### src/rtl/led_pwm_driver_pkg.sv
// Shared helpers for the LED PWM driver slice: index-width derivation used on
// the write-port channel select.
package led_pwm_driver_pkg;

  // A one-entry table still needs a one-bit select so the port never collapses.
  function automatic int index_bits(input int n);
    return (n > 1) ? $clog2(n) : 1;
  endfunction

endpackage

### src/rtl/led_pwm_driver_tick_divider.sv
// Free-running divider: one-clk tick every TICKS cycles. Also serves as the
// sample-rate source for the switch debouncer.
module tick_divider #(
  parameter int TICKS = 1000
) (
  input  logic clk,
  input  logic reset_n,
  output logic tick
);

  logic [31:0] count;

  assign tick = (count == 32'(TICKS - 1));

  // NOTE: state registers use non-blocking (<=) so every flop samples the
  // pre-edge values; blocking here would create order-dependent simulation.
  always_ff @(posedge clk or negedge reset_n) begin
    if (!reset_n) begin
      count <= '0;
    end else if (tick) begin
      count <= '0;
    end else begin
      count <= count + 32'd1;
    end
  end

endmodule

### src/rtl/led_pwm_driver.sv
// Multi-channel PWM driver: duty writes land in per-channel shadow registers
// and become active only at a period boundary, so pulses are never truncated.
module led_pwm_driver
  import led_pwm_driver_pkg::*;
#(
  parameter  int WIDTH          = 2,
  parameter  int DUTY_BITS      = 8,
  parameter  int TICKS_PER_STEP = 1000,
  localparam int CH_BITS        = index_bits(WIDTH)
) (
  input  logic                 clk,
  input  logic                 reset_n,
  input  logic                 wr_valid,
  output logic                 wr_ready,
  input  logic [CH_BITS-1:0]   wr_channel,
  input  logic [DUTY_BITS-1:0] wr_duty,
  output logic [WIDTH-1:0]     out,
  output logic                 period_start
);

  // Last phase value before the wrap; the period is 2^DUTY_BITS-1 steps so
  // that the all-ones duty means constantly on.
  localparam logic [DUTY_BITS-1:0] PHASE_LAST = DUTY_BITS'((1 << DUTY_BITS) - 2);

  logic                 step_tick;
  logic [DUTY_BITS-1:0] phase;
  logic [DUTY_BITS-1:0] phase_next;
  logic                 wrap;
  logic [WIDTH-1:0]     pending;

  tick_divider #(
    .TICKS (TICKS_PER_STEP)
  ) u_tick_divider (
    .clk     (clk),
    .reset_n (reset_n),
    .tick    (step_tick)
  );

  // NOTE: every always_comb output gets a default before any branch, so no
  // path leaves it unassigned and no latch is inferred.
  always_comb begin
    wrap       = 1'b0;
    phase_next = phase;
    if (step_tick) begin
      wrap       = (phase == PHASE_LAST);
      phase_next = wrap ? '0 : phase + DUTY_BITS'(1);
    end
  end

  always_ff @(posedge clk or negedge reset_n) begin
    if (!reset_n) begin
      phase        <= '0;
      period_start <= 1'b0;
    end else begin
      phase        <= phase_next;
      period_start <= wrap;
    end
  end

  // Out-of-range channels match no entry and therefore always see ready.
  always_comb begin
    wr_ready = 1'b1;
    for (int i = 0; i < WIDTH; i++) begin
      if (wr_channel == CH_BITS'(i)) begin
        wr_ready = ~pending[i];
      end
    end
  end

  for (genvar g = 0; g < WIDTH; g++) begin : g_chan
    logic [DUTY_BITS-1:0] shadow_q;
    logic [DUTY_BITS-1:0] active_q;
    logic [DUTY_BITS-1:0] active_next;
    logic                 pending_q;
    logic                 accept;
    logic                 commit;
    logic                 out_q;

    // accept needs !pending_q and commit needs pending_q, so a write landing
    // on the boundary edge waits for the following boundary.
    assign accept      = wr_valid && (wr_channel == CH_BITS'(g)) && !pending_q;
    assign commit      = wrap && pending_q;
    assign active_next = commit ? shadow_q : active_q;

    // NOTE: the per-channel duty registers are reset as well, because a
    // reset must discard pending writes and force every output low at once.
    always_ff @(posedge clk or negedge reset_n) begin
      if (!reset_n) begin
        shadow_q  <= '0;
        active_q  <= '0;
        pending_q <= 1'b0;
        out_q     <= 1'b0;
      end else begin
        if (commit) begin
          active_q  <= shadow_q;
          pending_q <= 1'b0;
        end else if (accept) begin
          shadow_q  <= wr_duty;
          pending_q <= 1'b1;
        end
        // Compare against post-edge phase/duty so out never lags a step.
        if (step_tick) begin
          out_q <= (phase_next < active_next);
        end
      end
    end

    assign pending[g] = pending_q;
    assign out[g]     = out_q;
  end

endmodule

### config.mk
export PLATFORM = asap7
export DESIGN_NAME = led_pwm_driver
export DESIGN_NICKNAME = d
export VERILOG_FILES = /design/src/rtl/led_pwm_driver_pkg.sv /design/src/rtl/led_pwm_driver_tick_divider.sv /design/src/rtl/led_pwm_driver.sv
export SDC_FILE = /design/constraint.sdc
export NUM_CORES = 1
export LEC_CHECK = 0
export ABC_AREA = 1
export BUFFER_PORTS_ARGS = -buffer_cell BUFx2_ASAP7_75t_R
export CAP_MARGIN = 25
export CORE_UTILIZATION = 55
export CORNER = WC
export DETAILED_ROUTE_END_ITERATION = 10
export GPL_TIMING_DRIVEN = 0
export PLACE_DENSITY = 0.82
export SYNTH_ARGS = -nofsm -noshare
export SYNTH_HDL_FRONTEND = slang
export SYNTH_SLANG_ARGS = --single-unit
### constraint.sdc
# times in ps, capacitances in fF
create_clock -name clk -period 1540 [get_ports clk]
set_input_delay 77 -clock clk [delete_from_list [all_inputs] [get_ports clk]]
set_output_delay 77 -clock clk [all_outputs]
set_load 5 [all_outputs]
======== Yosys cells after proc, flatten, opt, wreduce, memory -nomap -nowiden ========
Cells that the tools add are included.
word-level totals
  bits in registers ....................... 77
  output and inout port bits .............. 4
  input port bits ......................... 12
  word-level logic and storage cells ...... 45
cells by class
  multiplexer cells ....................... 11
  eq/ne operators ......................... 2
  bitwise gates (word level) .............. 5
  $add $sub $neg .......................... 2
  reduce and logical (&&, ||, !) cells .... 12
  order comparisons ....................... 2
operators by type and width
  operator                                               number
  adder 32 x 1 -> 32 bit, second input constant          1
  equality test 32 x 10 -> 1 bit, second input constant  1
  2-to-1 mux 32 bit                                      1
  2-to-1 mux 8 bit                                       4
  < comparator 8 bit                                     2
  adder 8 x 1 -> 8 bit, second input constant            1
  equality test 8 bit, second input constant             1
  logical AND 1 bit                                      6
  2-to-1 mux 1 bit                                       6
  inverter 1 bit                                         5
  AND reduction 2 bit                                    2
  nonzero test 2 bit                                     2
  zero test 1 bit                                        2

======== Depth between registers and ports, before layout ========
  word-level depth ........................ 5
  depth in mapped cells ................... 16
  depth with buffers taken out ............ 16

======== Cells and area by module ========
From an unflattened synthesis, not the netlist that was laid out.
unflattened totals
  cell total of the unflattened synthesis .. 590
  area, all modules ....................... 80.438 um^2
by module, submodules not included
  module          area each (um^2)  cells an instance  instances  seq. area each (um^2)
  led_pwm_driver  45.854            345                1          17.059
  tick_divider    34.584            245                1          12.131

======== Least setup slack after synthesis ========
Ideal clock, no wire load.
  path kind ............................... register -> register
  start ................................... register u_tick_divider.count[17]
  end ..................................... register g_chan[0].out_q
  required time ........................... 1503.2 ps
  library setup time ...................... 36.8 ps
  period minus slack after synthesis ...... 579.8 ps
  stages on the path, launching flop included .. 16
  path buffers ............................ 0
  data arrival time ....................... 543.0 ps
  path slack .............................. 960.2 ps
  path through ............................ DFFASRHQNx1 > NAND2x2 > NOR2x1 > NAND2x1 > NOR2x2 > NAND2x2 > NOR2x2 > NAND2x2 > NOR2x1 > NOR2x2 > NAND2x1 > NAND2x2 > NOR2x2 > NAND2x1 > NOR2x1 > OAI21x1
on the way
  longest elaborated chain between the ends .. 5
  elaborated cells on any way between the ends .. 6
  classes of those cells .................. 1 x order compare; 1 x eq/ne; 3 x mux; 1 x reduce/logical
ends and longest elaborated chain
  item                              RTL line                           source
  start, declared                   led_pwm_driver_tick_divider.sv:11  logic [31:0] count;
  start signal, assigned            led_pwm_driver_tick_divider.sv:23  count <= count + 32'd1;
  equality test 32 x 10 -> 1 bit *  led_pwm_driver_tick_divider.sv:13  assign tick = (count == 32'(TICKS - 1));
  2-to-1 mux 1 bit                  led_pwm_driver.sv:44               if (step_tick) begin
  logical AND 1 bit                 led_pwm_driver.sv:82               assign commit = wrap && pending_q;
  2-to-1 mux 8 bit                  -
  < comparator 8 bit                led_pwm_driver.sv:103              out_q <= (phase_next < active_next);
  end signal, assigned              led_pwm_driver.sv:103
  end, declared                     led_pwm_driver.sv:77               logic out_q;
Every way passes the cells marked *; elsewhere a longest branch is shown, timed or not.
A chain may end at the register's enable or synchronous reset.

======== Final worst setup path ========
Ends and elaborated chain as after synthesis.

==> flow_metrics.py <==
metrics = {
    "outcome": {
        "status": "completed",
    },
    "global_route": {
        "grt-ovfl-total": 0,
        "grt_pass1_vias": 4122,
        "grt_pass1_wl_um": 1920,
        "grt_max_degree": 28,
        "track_usage_pct": 8.22,
    },
    "critical_path": {
        "arrival_ps": 703,
        "r2r-end": "g_chan[0].out_q",
        "path_max_fanout": 10,
        "r2r_setup_slack_ps": 903,
        "cp_slowest_cell": "DFFASRHQNx1",
        "endpoint_kind": "register",
        "critPathMaxStageDelay_ps": 132,
        "cpLargestDelayFamily": "simple AND/OR/NAND/NOR gates",
        "crit_type": "register to register",
        "cp_num_cells": 15,
        "critPathLaunchType": "register",
        "r2r_cells": 15,
        "regToRegStartpoint": "u_tick_divider.count[17]",
        "required_ps": 1606,
        "crit_chain": "NAND2x2 -> NOR2x1 -> NAND2x1 -> NOR2x2 -> NAND2x2 -> NOR2x2 -> NAND2x2 -> NOR2x1 -> NOR2x1 -> NAND2x1 -> NAND2x2 -> NOR2x2 -> NAND2x1 -> NOR2x1 -> OAI21x1",
        "worstSetupEndpoint": "g_chan[0].out_q",
        "crit_buf_inv": 0,
        "worstSetupStartpoint": "u_tick_divider.count[17]",
    },
    "clocking": {
        "cts_inserted_buffers": 9,
        "clock_sinks": 77,
        "root_buffer": "BUFx4",
        "clk_path_buf_depth": 2,
        "cts_tree": "built",
        "clk_latency_ps": 93,
        "clk_pin_slew_ps": 37,
        "cts.repair.resized": 0,
        "h-tree-depth": 3,
    },
    "sta": {
        "post-route-period-util_pct": 41.4,
        "fin_skew_ps": 6.83,
        "final_max_slew_viol_count": 0,
        "slew_headroom_pct": 64.1,
        "fmax_mhz": 1570,
        "tightest_slew_ps": 115,
        "fin_tns_setup_ps": 0,
        "rsz0062_at_grt": "no",
        "setup_viol": 0,
        "hold_viol": 0,
        "min_period_ps": 637,
    },
    "flow_run": {
        "max_cap_violations": 0,
    },
    "logic_synthesis": {
        "netlist_instances": 492,
        "yosysTopAreaCell": "DFFASRHQNx1",
        "ys_seq_elements": 77,
        "ys_types": 31,
        "synth.area.top_cells": "DFFASRHQNx1 42%, NOR2x1 8.9%, NAND2x1 7.5%",
        "synth-main-ff-cell": "DFFASRHQNx1",
        "yosysSeqAreaShare_pct": 41.9,
        "netlist_area_sq_um": 69.7,
        "syn_area_per_cell_sq_um": 0.142,
        "yosysWarningCount": 1,
        "synthArstFlopShare_pct": 100,
        "synth_top_area_share_pct": 41.9,
    },
    "layout": {
        "diodes": 0,
        "fin_nets": 609,
        "final_cell_mix": "77 x DFFASRHQNx1, 77 x TIEHIx1, 71 x NOR2x1, 60 x NAND2x1, 55 x INVx1",
        "syn2layout_area_growth_pct": 13.5,
        "fin_util_pct": 63.9,
        "fillerInstances": 640,
        "multi_input_area_sq_um": 36.6,
        "drive_gt1_share_pct": 22.3,
        "ff_latch_area_sq_um": 29.2,
    },
    "pwr": {
        "powerDensity_nw_per_um2": 1110,
        "p_sw_w": 0.0000279,
        "leakagePower_nw": 893,
        "ir_drop_mv": 0.624,
        "internal_power_w": 0.0000594,
        "power_frac_comb_pct": 16.8,
        "power_switching_share_pct": 31.6,
        "p_clk_share_pct": 35.9,
        "seqPwrFrac_pct": 47.2,
    },
    "floorplan": {
        "rows": 41,
        "ios": 16,
        "coreArea_sq_um": 124,
        "dieArea_sq_um": 176,
        "die_w_um": 13.3,
        "initial_core_util_pct": 56.3,
        "die_h_um": 13.3,
    },
    "place": {
        "hpwl_um": 871,
        "io_buffer_count": 15,
        "gp_congestion": 0.525,
    },
    "detailed_routing": {
        "ant_nets": 0,
        "drcViolationCount": 0,
        "wl_m3_um": 556,
        "top_layer": "M5",
        "viasPerCell": 6.31,
        "first_pass_iters": 4,
        "wl_per_cell_um": 1.60,
        "routed_wl_um": 1090,
        "m4_length_um": 89,
        "wl_m2_um": 431,
        "vias": 4315,
        "first_iter_violations": 106,
    },
    "worst_hold_path": {
        "holdCritPathClass": "input port to register",
    },
}
-- state kept, by name (all words and copies together), names as in the netlist --
| signal | cells |
|---|---|
| phase | 8 |
| g_chan.out_q | 2 |
| g_chan.shadow_q | 16 |
| g_chan.pending_q | 2 |
| u_tick_divider.count | 32 |
| g_chan.active_q | 16 |
| period_start | 1 |
-- worst min path at each step --
stage,start,to,slack [ps],depth (start not counted)
after CTS,wr_duty[5],g_chan[1].shadow_q[5],9,2
after detailed placement,g_chan[1].active_q[6],g_chan[1].active_q[6],93,1
after global placement,g_chan[1].active_q[6],g_chan[1].active_q[6],91,1
final,wr_duty[5],g_chan[1].shadow_q[5],12,2
after floorplan,reset_n,g_chan[0].active_q[0],49,0
after global routing,wr_duty[4],g_chan[0].shadow_q[4],6,2
-- cell type report --
cell class	instances	share of cell area [%]
clock buffers	12	1.90
plain buffers	12	1.33
clock inverters	4	0.424
flip-flops and latches	77	36.9
multi-input cells	340	46.2
inverters	62	3.60
repair buffers	18	2.32
tie cells	77	4.26
well taps	82	3.02
-- Yosys cell counts (4+ instances only) --
cell type / number
AND4x1: 6
DFFASRHQNx1: 77
NAND2x1: 60
INVx2: 5
OAI21x1: 28
BUFx2: 8
XOR2x2: 21
NAND3x1: 8
AND2x2: 19
XNOR2x2: 5
OA21x2: 6
NOR2x1: 71
AO21x1: 27
OR3x1: 6
NAND2x2: 12
AND3x1: 15
AOI21x1: 20
INVx1: 55
NOR2x2: 16
AND5x1: 8
NOR3x1: 4
-- worst reg2reg max path, delay by kind of cell (launching register included) --
kind / cells / stage delay (ps)
compound gates: 1 / 19
simple gates: 14 / 461
flops: 1 / 132
-- metal layers --
layer | GRT usage, % | up-vias
M3 | 16.6 | 196
M4 | 1.80 | 12
M7 | 0 | -
M1 | - | 1692
M5 | 1.89 | 0
M6 | 0 | 0
M2 | 20.1 | 2415
-- logic make-up after synthesis --
logic type	Yosys count	synth area share, %
xor gates and xnor gates	28	6.49
other	1	0.0628
AOI/OAI and AO/OA	84	13.0
DFF	77	41.9
and+or+nand+nor	228	33.0
buffers and inverters	74	5.59
-- power by group through the flow --
stage          Sequential (W)  Clock (W)  Combinational, W
2_1_floorplan       0.0000420          0         0.0000118
3_3_place_gp        0.0000426          0         0.0000140
3_5_place_dp        0.0000425          0         0.0000147
4_1_cts             0.0000416  0.0000320         0.0000148
5_1_grt             0.0000419  0.0000335         0.0000158
6_report            0.0000416  0.0000317         0.0000148
-- stage by stage --
step                power [W]  hold WS [ps]  cells  cell area, sq um  setup slack [ps]
global placement    0.0000566          91.2    665              76.5               913
global route        0.0000911          6.12    684              79.1               872
floorplan           0.0000538          48.8    568              73.0               960
detailed placement  0.0000572          93.2    667              77.2               907
finish              0.0000881          12.2    684              79.1               903
CTS                 0.0000884          9.44    684              79.1               906
-- repair_timing --
action / CTS / global route
hold buffers: 1 / 0
setup buffers: 0 / 0
endpoints found under the hold margin: 25 / 0
Note: power is estimated with default switching activity, not from simulation.
